[src/rtl/serial_pkg.sv]
// Shared definitions for the serial pipeline stages.
// The serializer and the sequence detector both import this package.
package serial_pkg;

  typedef enum logic {
    SER_IDLE  = 1'b0,
    SER_SHIFT = 1'b1
  } ser_state_t;

  localparam int SER_DEFAULT_WIDTH = 8;

  // The caller left-justifies MSB-first words and right-justifies LSB-first words.
  // With that layout, idx always counts from the first bit sent.
  function automatic logic bit_sel(input logic [31:0] word, input logic [4:0] idx,
                                   input logic msb_first);
    return msb_first ? word[5'd31 - idx] : word[idx];
  endfunction

endpackage

[src/rtl/word_hold_reg.sv]
// Single-entry holding register with a full flag.
// It is loaded on load and emptied on take; the parent never asserts both in the same cycle.
module word_hold_reg #(
  parameter int WIDTH = 8
) (
  input  logic             clk,
  input  logic             reset,
  input  logic             load,
  input  logic             take,
  input  logic [WIDTH-1:0] din,
  output logic [WIDTH-1:0] dout,
  output logic             full
);

  logic [WIDTH-1:0] word_reg;
  logic             full_reg;

  always_ff @(posedge clk) begin
    if (!reset) begin
      word_reg <= '0;
      full_reg <= 1'b0;
    end else begin
      if (load) begin
        word_reg <= din;
        full_reg <= 1'b1;
      end else if (take) begin
        full_reg <= 1'b0;
      end
    end
  end

  assign dout = word_reg;
  assign full = full_reg;

endmodule

[src/rtl/serial_word_serializer.sv]
// Parallel-to-serial front end for the sequence detector: valid/ready word input,
// one bit per clock out, with a one-word holding register for gapless frames.
module serial_word_serializer
  import serial_pkg::*;
#(
  parameter int   WIDTH     = SER_DEFAULT_WIDTH,
  parameter bit   MSB_FIRST = 1'b1,
  parameter logic IDLE_BIT  = 1'b0
) (
  input  logic             clk,
  input  logic             reset,
  input  logic [WIDTH-1:0] in_word,
  input  logic             in_valid,
  output logic             in_ready,
  output logic             data,
  output logic             data_valid,
  output logic             frame_last,
  output logic             busy
);

  localparam int             CNT_W    = $clog2(WIDTH);
  localparam logic [CNT_W-1:0] LAST_CNT = CNT_W'(WIDTH - 1);

  ser_state_t       state_reg, state_next;
  logic [WIDTH-1:0] shift_reg, shift_next;
  logic [CNT_W-1:0] cnt_reg, cnt_next;
  logic             data_reg, data_next;
  logic             dv_reg, dv_next;
  logic             fl_reg, fl_next;
  logic [31:0]      aligned_next;
  logic             hold_full, hold_load, hold_take, accept;
  logic [WIDTH-1:0] hold_word;

  word_hold_reg #(.WIDTH(WIDTH)) u_hold (
    .clk   (clk),
    .reset (reset),
    .load  (hold_load),
    .take  (hold_take),
    .din   (in_word),
    .dout  (hold_word),
    .full  (hold_full)
  );

  assign in_ready = ~hold_full;
  assign accept   = in_valid & ~hold_full;

  always_ff @(posedge clk) begin
    if (!reset) begin
      state_reg <= SER_IDLE;
      shift_reg <= '0;
      cnt_reg   <= '0;
      data_reg  <= IDLE_BIT;
      dv_reg    <= 1'b0;
      fl_reg    <= 1'b0;
    end else begin
      state_reg <= state_next;
      shift_reg <= shift_next;
      cnt_reg   <= cnt_next;
      data_reg  <= data_next;
      dv_reg    <= dv_next;
      fl_reg    <= fl_next;
    end
  end

  // At the last-bit edge, the held word wins. A fresh word can bypass the holding
  // register only when the holding register is empty.
  always_comb begin
    state_next = state_reg;
    shift_next = shift_reg;
    cnt_next   = cnt_reg;
    hold_load  = 1'b0;
    hold_take  = 1'b0;
    case (state_reg)
      SER_IDLE: begin
        if (accept) begin
          shift_next = in_word;
          cnt_next   = '0;
          state_next = SER_SHIFT;
        end
      end
      SER_SHIFT: begin
        if (cnt_reg == LAST_CNT) begin
          cnt_next = '0;
          if (hold_full) begin
            shift_next = hold_word;
            hold_take  = 1'b1;
          end else if (accept) begin
            shift_next = in_word;
          end else begin
            state_next = SER_IDLE;
          end
        end else begin
          cnt_next  = cnt_reg + CNT_W'(1);
          hold_load = accept;
        end
      end
      default: state_next = SER_IDLE;
    endcase
  end

  // The outputs are decoded from the next state so the registered bit lines up with its state.
  always_comb begin
    aligned_next = MSB_FIRST ? (32'(shift_next) << (32 - WIDTH)) : 32'(shift_next);
    data_next    = IDLE_BIT;
    dv_next      = 1'b0;
    fl_next      = 1'b0;
    if (state_next == SER_SHIFT) begin
      data_next = bit_sel(aligned_next, 5'(cnt_next), MSB_FIRST);
      dv_next   = 1'b1;
      fl_next   = (cnt_next == LAST_CNT);
    end
  end

  assign data       = data_reg;
  assign data_valid = dv_reg;
  assign frame_last = fl_reg;
  assign busy       = (state_reg == SER_SHIFT) | hold_full;

endmodule

[config.mk]
export PLATFORM = ihp-sg13g2
export DESIGN_NAME = serial_word_serializer
export DESIGN_NICKNAME = d
export VERILOG_FILES = /design/src/rtl/serial_pkg.sv /design/src/rtl/word_hold_reg.sv /design/src/rtl/serial_word_serializer.sv
export SDC_FILE = /design/constraint.sdc
export NUM_CORES = 1
export LEC_CHECK = 0
export BUFFER_PORTS_ARGS = -buffer_cell sg13g2_buf_2
export CORE_ASPECT_RATIO = 1.2
export CORE_MARGIN = 24
export CORE_UTILIZATION = 55
export DETAILED_ROUTE_END_ITERATION = 12
export PLACE_DENSITY = 0.82
export SLEW_MARGIN = 10
export SYNTH_ARGS = -nofsm -noshare
export SYNTH_HDL_FRONTEND = slang
export SYNTH_HIERARCHICAL = 1
export SYNTH_SLANG_ARGS = --single-unit
[constraint.sdc]
create_clock -name clk -period 2.6 [get_ports clk]
set_input_delay 0.39 -clock clk [delete_from_list [all_inputs] [get_ports clk]]
set_output_delay 0.39 -clock clk [all_outputs]
set_load 0.1 [all_outputs]
**After elaboration in Yosys (flattened, before gate mapping)**

Cells that the tools add are included.
W data, S select, Z words.

- Add/sub/neg operators: 2
- $mul: 0
- Div/mod/pow operators: 0
- Magnitude comparators: 1
- Eq/ne operators: 2
- Shift operators: 0
- Muxes and demuxes: 21
- Bitwise gates (word level): 4
- Reduce and logical (&&, ||, !) cells: 2

Operators by type and width:

| cell | count |
|---|---|
| $mux W8 | 3 |
| $pmux W8 S2 | 1 |
| $mux W1 | 12 |
| $eq A3 B3 Y1 const B | 2 |
| $lt A5 B6 Y1 const B | 1 |
| $mux W3 | 2 |
| $pmux W3 S2 | 1 |
| $bmux W1 S5 | 1 |
| $sub A1 B4 Y5 const A | 1 |
| $add A3 B1 Y3 const B | 1 |
| $not A1 Y1 | 2 |
| $pmux W1 S2 | 1 |
| $reduce_and A2 Y1 | 1 |
| $reduce_bool A2 Y1 | 1 |
| $and A1 B1 Y1 | 1 |
| $or A1 B1 Y1 | 1 |

- Flip-flop bits (word level): 24
- Bits in latches: 0
- RAM bits: 0
- Bits in read-only memories: 0
- Bits of input ports: 11
- Output and inout bits: 5
- Word-level logic and storage cells: 40
- Memories kept: 0

**Logic depth before layout (Yosys ltp)**

- Depth in word-level cells: 8
- Gate-level depth with buffers: 9
- Gate-level depth less buffers: 6

**Hierarchy**

The synthesis kept the hierarchy.

Modules (own cells, without submodules):

| module | times used | cells each | area each (µm²) | sequential area each (µm²) |
|---|---|---|---|---|
| serial_word_serializer | 1 | 142 | 2012.1 | 685.8 |
| word_hold_reg | 1 | 39 | 709.4 | 440.9 |

**Worst setup path after synthesis**

Ideal clock, no wire load.

- Kind: flip-flop to output port
- Start: register u_hold.full_reg, in the netlist u_hold/full
- End: output busy
- Arrival time: 1.236 ns
- Data required time: 2.210 ns
- Slack: 0.974 ns
- Cell stages (with the launch flop): 4
- Buffers on the path: 1
- Path through: dfrbpq_1 > buf_8 > inv_1 > nand2_1

- Word-level cells in the longest chain between the ends: 1

RTL lines:

| element | line | source |
|---|---|---|
| from (decl) | word_hold_reg.sv:16 | `logic full_reg;` |
| from (signal assigned) | word_hold_reg.sv:21 | `full_reg <= 1'b0;` |
| from (signal assigned) | word_hold_reg.sv:25 | `full_reg <= 1'b1;` |
| from (signal assigned) | word_hold_reg.sv:27 | `full_reg <= 1'b0;` |
| $or A1 B1 Y1 | serial_word_serializer.sv:117 | `assign busy = (state_reg == SER_SHIFT) \| hold_full;` |
| to (decl) | serial_word_serializer.sv:18 | `output logic busy` |

No other way between the ends.

**Worst setup path after layout**

- Start: input in_valid
- End: register data_reg, in the netlist data

- Word-level cells in the longest chain between the ends: 7
- Elaborated cells between the ends (all ways): 15
- Classes of those cells: add/sub (1); mux (12); bitwise (1); reduce/logical (1)

RTL lines:

| element | line | source |
|---|---|---|
| from (decl) | serial_word_serializer.sv:13 | `input logic in_valid,` |
| $and A1 B1 Y1 * | serial_word_serializer.sv:45 | `assign accept = in_valid & ~hold_full;` |
| parallel branches: the longest is 6 deep, another holds $sub A1 B4 Y5 | n/a |  |
| to (signal assigned) | serial_word_serializer.sv:59 | `data_reg <= data_next;` |
| to (decl) | serial_word_serializer.sv:27 | `logic data_reg, data_next;` |

Every way passes the cells marked *. The select of a mux whose other input is x is not followed.
A chain may end at the register's enable or synchronous reset.

==> metrics <==
GRT overflow=0; post-layout min period=1.62 ns; Worst Tran Pin Value=0.306 ns; CTS Buf Count=5; DR iter-0 viols=80; crit path to=data$_SDFF_PN0_; Post-CTS Resized=0; Synth-to-Final Area Change=10.3%; hpwl dp=3.85 mm; layout cell share with drive strength beyond 1=9.78%; Area contributors post-synth=dfrbpq_1 (41%), a21oi_1 (8.0%), mux2_1 (7.3%), nor2_1 (5.1%), nand2_1 (4.5%); Mapped Area=2720 um^2; final worst slack=0.984 ns; Combinational Power Share=15.6%; Initial Utilization=59.4%; RSZ-0062 raised after global routing=false; Slew Limit Fails=0; critical path launch point=in_valid; Unique masters post-synth=26; reg2reg start=cnt_reg[0]$_SDFF_PN0_; critical path startpoint category=input port; wl on Metal2=2.71 mm; # IOs=16; DR pass1 iterations=4; worst-skew pair later-pin latency=0.20 ns; Metal4 routed WL=226 um; R2R depth=6; commonest non-fill, non-tap cells in the layout=a21oi_1 (24), dfrbpq_1 (23), tiehi (23); CTS Buffer Depth=2; status=complete, no violations; Fin Clk Skew=0.00407 ns; final hold viol count=0; clock group share of total power=19.1%; core area=4580 um^2; Overall Power=0.791 mW; vias in the first global route=1255; clock slew at the register clock pins of the worst setup and hold paths=0.04 ns; # setup viols final=0; largest net degree at the start of global routing=9; mean number of vias per cell=5.76; P_sw=0.166 mW; die area=14000 um^2; standard-cell row count=19; first-pass GRT wire length=7.80 mm; setup TNS=0 ns; CP Max Fanout=6; Cells after Synth=181; max-capacitance violation count=0; flops & latches, synth=23; Vias=1296; Switching Share=21.0%; Tapcells=0; Port Buffers=15; Synth area leader=dfrbpq_1; worst setup path class=in2reg; Metal3 WL post-DR=1.84 mm; clock sink count=23; Post-CTS Setup Bufs=0; fin crit share=62.1%; Remaining DRCs=0; Inserted Diodes=0; initial antenna violation count=0; number of max-fanout violations in the final report=0; Pwr Density=264 nW/um^2; post-route core utilization=65.5%; Ys Warns=4; cts hold-fix bufs=0; Main synth FF type=dfrbpq_1; WP data required=2.66 ns; Leakage Power=110 nW; clk root buf=buf_4; Max Freq=619 MHz; CP endpoint kind=flip-flop; peak supply drop=0.00253 V; commonest non-fill, non-tap cell in the layout=a21oi_1; top sig layer=Metal4; Die H=125 um; Pint=0.625 mW; # H-tree levels=2; R2R setup slack=1.05 ns; Yosys top cell area share=41.4%; Flop pwr share=65.3%; GRT Total Usage=5.03%; Final ANT Viol Nets=0; per-cell routed wire length=21.2 um; RR Endpoint=data$_SDFF_PN0_; Placed Instance Area=2920 um^2; CTS tree=built; Place WS=0.818 ns; Slew HR=87.8%; Die X=112 um; # nets final=237; Post-Syn Area per Cell=15.0 um^2; total wire length=4.78 mm; Hold Path Class=reg2reg; Arr. time, crit path=1.68 ns; GPL Wtd Cong=0.478; sequential area share after synthesis=41.4%; finished layout cell area=3000 um^2
==> synth_stat cells, types with 2 or more instances <==
cell,n
a21oi_1,24
and2_1,9
tiehi,2
nand3_1,5
buf_2,3
nand2_1,17
dfrbpq_1,23
nor2_1,19
buf_4,2
and3_1,4
inv_1,12
mux2_1,11
nor3_1,4
a221oi_1,7
nor2b_1,4
xnor2_1,2
a22oi_1,2
o21ai_1,7
buf_8,5
nand2b_1,13
==> cell families (layout without fill, tap and decap cells) <==
| group | Yosys count | count (layout) | share of synthesized area, % |
|---|---|---|---|
| AO/OA/AOI/OAI | 41 | 41 | 15.4 |
| XOR/XNOR | 3 | 3 | 1.60 |
| buffers and inverters | 23 | 46 | 9.07 |
| flip-flops | 23 | 23 | 41.4 |
| multiplexers | 12 | 12 | 8.07 |
| other | 2 | 23 | 0.533 |
| AND/OR/NAND/NOR | 77 | 77 | 23.9 |
==> how the worst min path moves through the flow <==
stage	start	end	slack (ns)	cells after the start
5_1_grt	u_hold/dout[4]$_SDFFE_PN0P_	u_hold/dout[4]$_SDFFE_PN0P_	0.34	2
6_report	u_hold/dout[2]$_SDFFE_PN0P_	u_hold/dout[2]$_SDFFE_PN0P_	0.31	2
4_1_cts	u_hold/dout[2]$_SDFFE_PN0P_	u_hold/dout[2]$_SDFFE_PN0P_	0.32	2
2_1_floorplan	u_hold/dout[3]$_SDFFE_PN0P_	u_hold/dout[3]$_SDFFE_PN0P_	0.28	2
3_3_place_gp	u_hold/dout[0]$_SDFFE_PN0P_	u_hold/dout[0]$_SDFFE_PN0P_	0.29	2
3_5_place_dp	u_hold/dout[2]$_SDFFE_PN0P_	u_hold/dout[2]$_SDFFE_PN0P_	0.30	2
==> worst max-delay path, stage by stage <==
cell,delay [ns]
buf_2,0.08
buf_1,0.16
nor2b_1,0.25
buf_1,0.20
nor2_1,0.08
mux2_1,0.15
and2_1,0.11
a221oi_1,0.15
a221oi_1,0.11
==> cell type report <==
type	count	area, um^2
clock inverter	1	5.44
timing repair buffer	28	230
fill	252	1580
inverter	12	65.3
sequential	23	1130
clock buffer	5	72.6
tie	23	167
multi-input combinational	133	1330
==> through the flow <==
| step | hold WS, ns | instances |
|---|---|---|
| global placement | 0.293 | 219 |
| finish | 0.314 | 225 |
| global route | 0.335 | 225 |
| floorplan | 0.281 | 202 |
| CTS | 0.315 | 225 |
| detailed placement | 0.302 | 219 |
==> metal layers <==
layer / vias up / GRT usage (%)
Metal5: - / 0
Metal4: 0 / 0.168
Metal3: 46 / 7.05
Metal2: 555 / 13.7
Metal1: 695 / -
==> power groups by stage <==
| stage | combinational (mW) | sequential [mW] | clock (mW) |
|---|---|---|---|
| 5_1_grt | 0.136 | 0.518 | 0.171 |
| 2_1_floorplan | 0.0921 | 0.527 | 0 |
| 3_5_place_dp | 0.122 | 0.522 | 0 |
| 6_report | 0.123 | 0.516 | 0.151 |
| 4_1_cts | 0.123 | 0.516 | 0.156 |
| 3_3_place_gp | 0.118 | 0.522 | 0 |
Note: power is estimated with default switching activity, not from simulation.
